**config.mk**
```make
export PLATFORM = asap7
export DESIGN_NAME = fifo_stream_reader
export DESIGN_NICKNAME = d
export VERILOG_FILES = /design/src/rtl/fifo_stream_reader.sv
export SDC_FILE = /design/constraint.sdc
export NUM_CORES = 1
export LEC_CHECK = 0
export ABC_AREA = 0
export BUFFER_PORTS_ARGS = -buffer_cell BUFx2_ASAP7_75t_R
export CAP_MARGIN = 20
export CORE_MARGIN = 2.5
export CORE_UTILIZATION = 31
export CORNER = BC
export CTS_BUF_LIST = BUFx4_ASAP7_75t_R BUFx8_ASAP7_75t_R
export CTS_CLUSTER_SIZE = 40
export DETAILED_ROUTE_END_ITERATION = 8
export SLEW_MARGIN = 20
export SYNTH_ARGS = -nofsm -noshare
export SYNTH_HDL_FRONTEND = slang
export SYNTH_SLANG_ARGS = --single-unit
```
**constraint.sdc**
```tcl
# times in ps, capacitances in fF
create_clock -name CLK -period 200 [get_ports CLK]
set_input_delay 10 -clock CLK [delete_from_list [all_inputs] [get_ports CLK]]
set_output_delay 10 -clock CLK [all_outputs]
set_load 2 [all_outputs]
```
**src/rtl/fifo_stream_reader.sv**
```systemverilog
// rtl/fifo_stream_reader.sv - FIFO read-side drain into a 2-entry skid buffer with burst framing
module fifo_stream_reader #(
  parameter int WIDTH     = 8,
  parameter int BURST_LEN = 4,
  parameter int CNT_WIDTH = 16
) (
  input  logic                 CLK,
  input  logic                 RST,
  input  logic [WIDTH-1:0]     FIFO_RD_DATA,
  input  logic                 FIFO_EMPTY,
  output logic                 FIFO_RD_INC,
  input  logic                 FLUSH,
  output logic [WIDTH-1:0]     OUT_DATA,
  output logic                 OUT_VALID,
  input  logic                 OUT_READY,
  output logic                 OUT_LAST,
  output logic [CNT_WIDTH-1:0] WORD_CNT
);

  localparam int BEAT_W = (BURST_LEN > 1) ? $clog2(BURST_LEN) : 1;
  localparam logic [BEAT_W-1:0] BEAT_MAX = BEAT_W'(BURST_LEN - 1);

  // Occupancy of the skid buffer
  localparam logic [1:0] ST_EMPTY0 = 2'd0;
  localparam logic [1:0] ST_ONE    = 2'd1;
  localparam logic [1:0] ST_TWO    = 2'd2;

  logic [1:0]        state;
  logic [1:0]        state_nxt;
  logic [WIDTH-1:0]  head_q;
  logic [WIDTH-1:0]  tail_q;
  logic [BEAT_W-1:0] beat;
  logic              pop;
  logic              acc;

  // Pop depends only on registered occupancy and FIFO/flush inputs, never on OUT_READY,
  // so the FIFO pointer logic sees no combinational path from the downstream sink.
  assign pop         = !FIFO_EMPTY && (state != ST_TWO) && !FLUSH;
  assign acc         = OUT_VALID && OUT_READY;
  assign FIFO_RD_INC = pop;
  assign OUT_VALID   = (state != ST_EMPTY0);
  assign OUT_DATA    = head_q;
  assign OUT_LAST    = OUT_VALID && (beat == BEAT_MAX);

  // Next occupancy; flush wins over everything
  always_comb begin
    state_nxt = state;
    if (FLUSH) begin
      state_nxt = ST_EMPTY0;
    end else begin
      case (state)
        ST_EMPTY0: if (pop) state_nxt = ST_ONE;
        ST_ONE: begin
          if (pop && !acc)      state_nxt = ST_TWO;
          else if (!pop && acc) state_nxt = ST_EMPTY0;
        end
        ST_TWO:    if (acc) state_nxt = ST_ONE;
        default:   state_nxt = ST_EMPTY0;
      endcase
    end
  end

  // Occupancy register
  always_ff @(posedge CLK or posedge RST) begin
    if (RST) state <= ST_EMPTY0;
    else     state <= state_nxt;
  end

  // Skid entries: new word lands in the tail, or straight in the head when the head is leaving
  always_ff @(posedge CLK or posedge RST) begin
    if (RST) begin
      head_q <= '0;
      tail_q <= '0;
    end else if (!FLUSH) begin
      case (state)
        ST_EMPTY0: if (pop) head_q <= FIFO_RD_DATA;
        ST_ONE: begin
          if (pop && acc) head_q <= FIFO_RD_DATA;
          else if (pop)   tail_q <= FIFO_RD_DATA;
        end
        ST_TWO:    if (acc) head_q <= tail_q;
        default: ;
      endcase
    end
  end

  // Beat position within the current burst
  always_ff @(posedge CLK or posedge RST) begin
    if (RST) begin
      beat <= '0;
    end else if (FLUSH) begin
      beat <= '0;
    end else if (acc) begin
      if (beat == BEAT_MAX) beat <= '0;
      else                  beat <= beat + BEAT_W'(1);
    end
  end

  // Accepted-word statistics; flush cycles are not counted
  always_ff @(posedge CLK or posedge RST) begin
    if (RST)                WORD_CNT <= '0;
    else if (acc && !FLUSH) WORD_CNT <= WORD_CNT + CNT_WIDTH'(1);
  end

endmodule

```
==> flow_summary.toml, run 1 <==
[setup_path]
arrival_ps = 223
end_kind = "register"
critical_path_peak_fanout = 5
crit_type = "reg2reg"
start_kind = "register"
worstPathRequired_ps = 229
r2r_cells = 5
r2r_start = "WORD_CNT[2]"
crit_path_start = "WORD_CNT[2]"

[die]
rows = 33
core_area_um2 = 82.3
die_x_um = 14.3
start_util_pct = 32.7
die-area_um2 = 205
die_h_um = 14.3
pin_count = 40

[global_route]
use_m2_pct = 7.20
grt_max_degree = 37
grt_pass1_wl_um = 887
track_usage_pct = 3.32
gr-total-overflow = 0
use_m3_pct = 6.25
top_usage_layer = "M2"
use_m4_pct = 1.25
grt_pass1_vias = 1765

[synth]
synthFlopType = "DFFASRHQNx1"
synth_top_area_share_pct = 50.8
synth_most_common_cell = "DFFASRHQNx1"
ys_warn_count = 1
syn_avg_cell_area_um2 = 0.153
synth-seq-area-share_pct = 50.8
synth_area_um2 = 26.9
netlist-cell-type-count = 23
syn-instance-count = 176
async_flop_share_pct = 100
yosys.area.top_type = "DFFASRHQNx1"
ys_top_cells_by_area = "DFFASRHQNx1 51%, XNOR2x2 7.2%, NAND2x1 5.5%"
ys_ff_latch = 36
yosys-top-cells-count = "36 x DFFASRHQNx1, 30 x INVx1, 17 x NAND2x1"

[clock_tree]
clk_pin_slew_worst_paths_ps = 17
cts_tree = "built"
cts.htree.levels = 2
clk_latency_ps = 42
cts_root_buffer = "BUFx4"
cts_buffers = 5
clock-sinks = 36
clk_path_buf_depth = 2

[hold_path]
hp-class = "in2async"

[final_layout]
final_util_pct = 44.2
num_antenna_cells = 0
final_area_um2 = 36.4
drive_above_1_share_pct = 42.5
areaGrowthSynthToFinish_pct = 35.4
nets = 299
n_fill_cell = 462

[timing]
rsz0062_at_grt = "yes"
period_share_pct = 97.0
hold_viol_final = 0
clock_skew_ps = 2.50
setup_ws_ps = 6.04
period_needed_ps = 194
timing.hold.ws_ps = 2.98
max_slew_margin_pct = 73.0
setup_viol = 0
tightest_slew_ps = 86.4
slew_viol_final = 0
fmax_mhz = 5160

[power_and_ir_drop]
power.total_w = 0.000766
powerDensity_mw_per_mm2 = 21000
static-leakage-power_nw = 18.1
peakVddDrop_mv = 3.72

[placement]
place_congestion = 0.517
portBuffers = 39
dp_hpwl_um = 422
place_ws_ps = 5.24
dpl-instance-area_um2 = 33.8

[routing]
routed_via_density = 5.28
vias = 1864
wl_um = 530
route.detailed.drc = 0
dr.pass1.iters = 2
wl_m3_um = 246
m2_length_um = 216
wl_per_cell_um = 1.50
ant_nets = 0
drtIter0Drc = 50
wl_m4_um = 40

[outcome]
outcome = "complete, no violations"

[run]
cap_viol_max_count = 0
## cell type report
class,instances,area (um^2),area share (%)
sequential,36,13.6,37.5
multi-input combinational,104,11.5,31.6
timing repair buffer,73,5.57,15.3
tap,66,1.92,5.29
tie,36,1.57,4.33
inverter,30,1.31,3.60
clock buffer,7,0.787,2.16
clock inverter,1,0.0875,0.240
## layer usage
metal / vias up / part of all wire [%]
M1: 745 / -
M2: 1010 / 41
M3: 81 / 46
M4: 28 / 7.5
M5: 0 / 4.9
M6: 0 / 0
M7: - / 0
## worst max-delay path: stages, from the launching register on
cell	delay, ps
DFFASRHQNx1	47
OR4x1	28
OR4x1	36
OR3x1	30
OR2x2	20
XNOR2x2	20
## final timing paths
| kind | end | slack (ps) |
|---|---|---|
| worst max-delay path | WORD_CNT[10] | 6 |
| worst min-delay path | WORD_CNT[2] | 3 |
| worst max register to register | WORD_CNT[10] | 6 |
| worst min register to register | OUT_DATA[6] | 38 |
| max in group asynchronous | tail_q[6] | 172 |
| min in group CLK | state[0] | 4 |
## repair_timing
item | CTS | global route
endpoints found under the setup margin | 0 | 4
hold buffers | 21 | 0
resized for setup | 0 | 0
hold endpoints to repair | 53 | 0
setup buffers | 0 | 2
## logic make-up after synthesis
| group | count (synthesis) | synth area share [%] |
|---|---|---|
| other | 1 | 0.163 |
| AND/OR/NAND/NOR | 57 | 19.3 |
| XOR/XNOR | 15 | 9.06 |
| AO/OA/AOI/OAI | 32 | 14.4 |
| buffers and inverters | 35 | 6.29 |
| flip-flops | 36 | 50.8 |
## report_power, final
group	internal, W	switching [W]
clock	0.0000970	0.0000916
sequential	0.000297	0.0000384
combinational	0.000130	0.000112
total	0.000524	0.000242
## registers in the layout (all words and copies together), names as in the netlist
register  cells
OUT_DATA      8
WORD_CNT     16
beat          2
state         2
tail_q        8
## per-stage QoR
step / cells / TNS, ps
after floorplan: 211 / 0
after global placement: 322 / 0
after detailed placement: 322 / 0
after CTS: 351 / 0
after global routing: 353 / -0.197
final: 353 / 0
## layout by cell type (no fill, tap or decap), drive strengths merged
| master | count |
|---|---|
| NAND2 | 17 |
| OR4 | 3 |
| DFFASRHQN | 36 |
| AO221 | 8 |
| OR5 | 1 |
| TIEHI | 36 |
| NOR3 | 1 |
| OA21 | 10 |
| INV | 31 |
| BUF | 80 |
| XOR2 | 1 |
| XNOR2 | 14 |
| AOI21 | 1 |
| OR2 | 12 |
| AND2 | 6 |
| AND3 | 2 |
| OR3 | 12 |
| AOI211 | 1 |
| NOR2 | 3 |
| OAI21 | 12 |
Power figures use the tool's default switching activity.
==> inputs of run 2 (changes only) <==
--- a/config.mk
+++ b/config.mk
@@ -14,6 +14,7 @@
 export CTS_BUF_LIST = BUFx4_ASAP7_75t_R BUFx8_ASAP7_75t_R
 export CTS_CLUSTER_SIZE = 40
 export DETAILED_ROUTE_END_ITERATION = 8
+export REMOVE_ABC_BUFFERS = 1
 export SLEW_MARGIN = 20
 export SYNTH_ARGS = -nofsm -noshare
 export SYNTH_HDL_FRONTEND = slang
==> run 2 against run 1 <==
Against the previous run:
- maximum frequency increased by 0.11%
- sequential share of layout area is 0.22 points lower
- clock power hardly changed
- sequential power is essentially flat
- non-clock buffer count increased by 2
- highest routed layer unchanged
- die area stayed put
- cell count up 0.57%
- design area grew 0.60%
- global-route usage grew 0.083 points
- critical path depth unchanged
- utilization rose by 0.27 points
==> flow_summary.toml, run 2 (synthesis results as in run 1) <==
[timing]
setup_viol = 0
period_needed_ps = 194
slew_viol_final = 0
clock_skew_ps = 2.24
hold_viol_final = 0
fmax_mhz = 5160
rsz0062_at_grt = "no"
tns_ps = 0
period_share_pct = 96.9
tightest_slew_ps = 89.5
max_slew_margin_pct = 72.0

[final_layout]
num_antenna_cells = 0
seq_area_um2 = 13.6
nets = 301
largest_register_ffs = 16
areaGrowthSynthToFinish_pct = 36.2
final_util_pct = 44.5
drive_above_1_share_pct = 43.3
final_cell_mix = "61 x BUFx2, 36 x DFFASRHQNx1, 36 x TIEHIx1"
multi_input_area_um2 = 11.5
regMostFlops = "WORD_CNT"
n_fill_cell = 442
mostFrequentLayoutCell = "BUFx2"
fin_cells = 355

[routing]
wl_um = 555
m2_length_um = 220
wl_per_cell_um = 1.56
vias = 1866
wl_m4_um = 48
dr.max_layer_used = "M5"
dr.pass1.iters = 2
drtIter0Drc = 44
routed_via_density = 5.26
route.detailed.drc = 0
ant_nets = 0
wl_m3_um = 264

[setup_path]
worstPathRequired_ps = 228
start_kind = "register"
critical_path_peak_fanout = 6
arrival_ps = 222
crit_type = "reg2reg"
end_kind = "register"

[clock_tree]
cts_tree = "built"
clk_latency_ps = 42
clock-sinks = 36
cts_buffers = 5
cts.htree.levels = 2
cts_root_buffer = "BUFx4"
clk_pin_slew_worst_paths_ps = 18
clk_path_buf_depth = 2

[global_route]
track_usage_pct = 3.40
gr-total-overflow = 0
grt_pass1_wl_um = 909
grt_pass1_vias = 1813
grt_max_degree = 37

[power_and_ir_drop]
static-leakage-power_nw = 18.3
p_int_w = 0.000525
peakVddDrop_mv = 4.42
p_clk_share_pct = 23.9
switching_share_pct = 32.4
p_seq_share_pct = 42.8
pwr-share-comb_pct = 33.3
powerDensity_mw_per_mm2 = 21200
switchingPower_w = 0.000252

[die]
rows = 33
die_x_um = 14.3
start_util_pct = 32.7
die-area_um2 = 205
pin_count = 40
die_h_um = 14.3
core_area_um2 = 82.3

[placement]
place_inst = 324
portBuffers = 39
dp_hpwl_um = 427
place_congestion = 0.525

[run]
cap_viol_max_count = 0

[hold_path]
hp-class = "in2async"

[outcome]
outcome = "complete, no violations"
-- run 2: cell type report --
class | instances | share of cell area, %
flip-flops and latches | 36 | 37.3
multi-input cells | 104 | 31.4
repair buffers | 75 | 15.8
well taps | 66 | 5.25
tie cells | 36 | 4.30
inverters | 30 | 3.58
clock buffers | 6 | 1.87
clock inverters | 2 | 0.478
-- run 2: worst paths after layout --
check	startpoint	to	slack, ps	depth (start not counted)
worst max-delay path	WORD_CNT[2]	WORD_CNT[15]	6	5
worst min-delay path	RST	WORD_CNT[5]	0.7	4
worst max register to register	WORD_CNT[2]	WORD_CNT[15]	6	5
max in group asynchronous	RST	beat[0]	172	4
min in group CLK	FLUSH	state[1]	4	4
worst min register to register	OUT_DATA[6]	OUT_DATA[6]	38	1
-- run 2: power groups by stage --
stage | sequential [W] | clock, W | combinational (W)
after floorplan | 0.000342 | 0 | 0.000156
final | 0.000333 | 0.000186 | 0.000259
after global routing | 0.000336 | 0.000197 | 0.000275
after global placement | 0.000339 | 0 | 0.000252
after CTS | 0.000333 | 0.000191 | 0.000263
after detailed placement | 0.000339 | 0 | 0.000253
-- run 2: metrics by stage --
step / worst slack, ps / instance area, um^2 / total power (W) / hold WS (ps)
6_report: 6.25 / 36.6 / 0.000777 / 0.750
5_1_grt: 0.517 / 36.6 / 0.000808 / 3.61
4_1_cts: 1.44 / 36.5 / 0.000787 / 3.53
3_5_place_dp: 4.82 / 34.1 / 0.000592 / 23.4
3_3_place_gp: 7.34 / 34.1 / 0.000591 / 23.4
2_1_floorplan: -2.51 / 28.0 / 0.000498 / 4.58
-- run 2: worst max-delay path, cell delays in order (launching register included) --
cell	delay, ps
DFFASRHQNx1	44
OR4x1	28
OR4x2	40
OR3x1	29
OR3x1	27
XNOR2x1	10
-- run 2: layer usage --
layer,track usage [%],vias up
M1,-,749
M2,6.95,1017
M3,6.53,73
M4,1.76,27
M5,1.37,0
M6,0,0
M7,0,-
-- run 2: what timing repair did --
item	CTS	global route
hold endpoints to repair	56	0
hold buffers	22	0
setup buffers	0	1
endpoints found under the setup margin	0	5
gates resized for setup	0	1
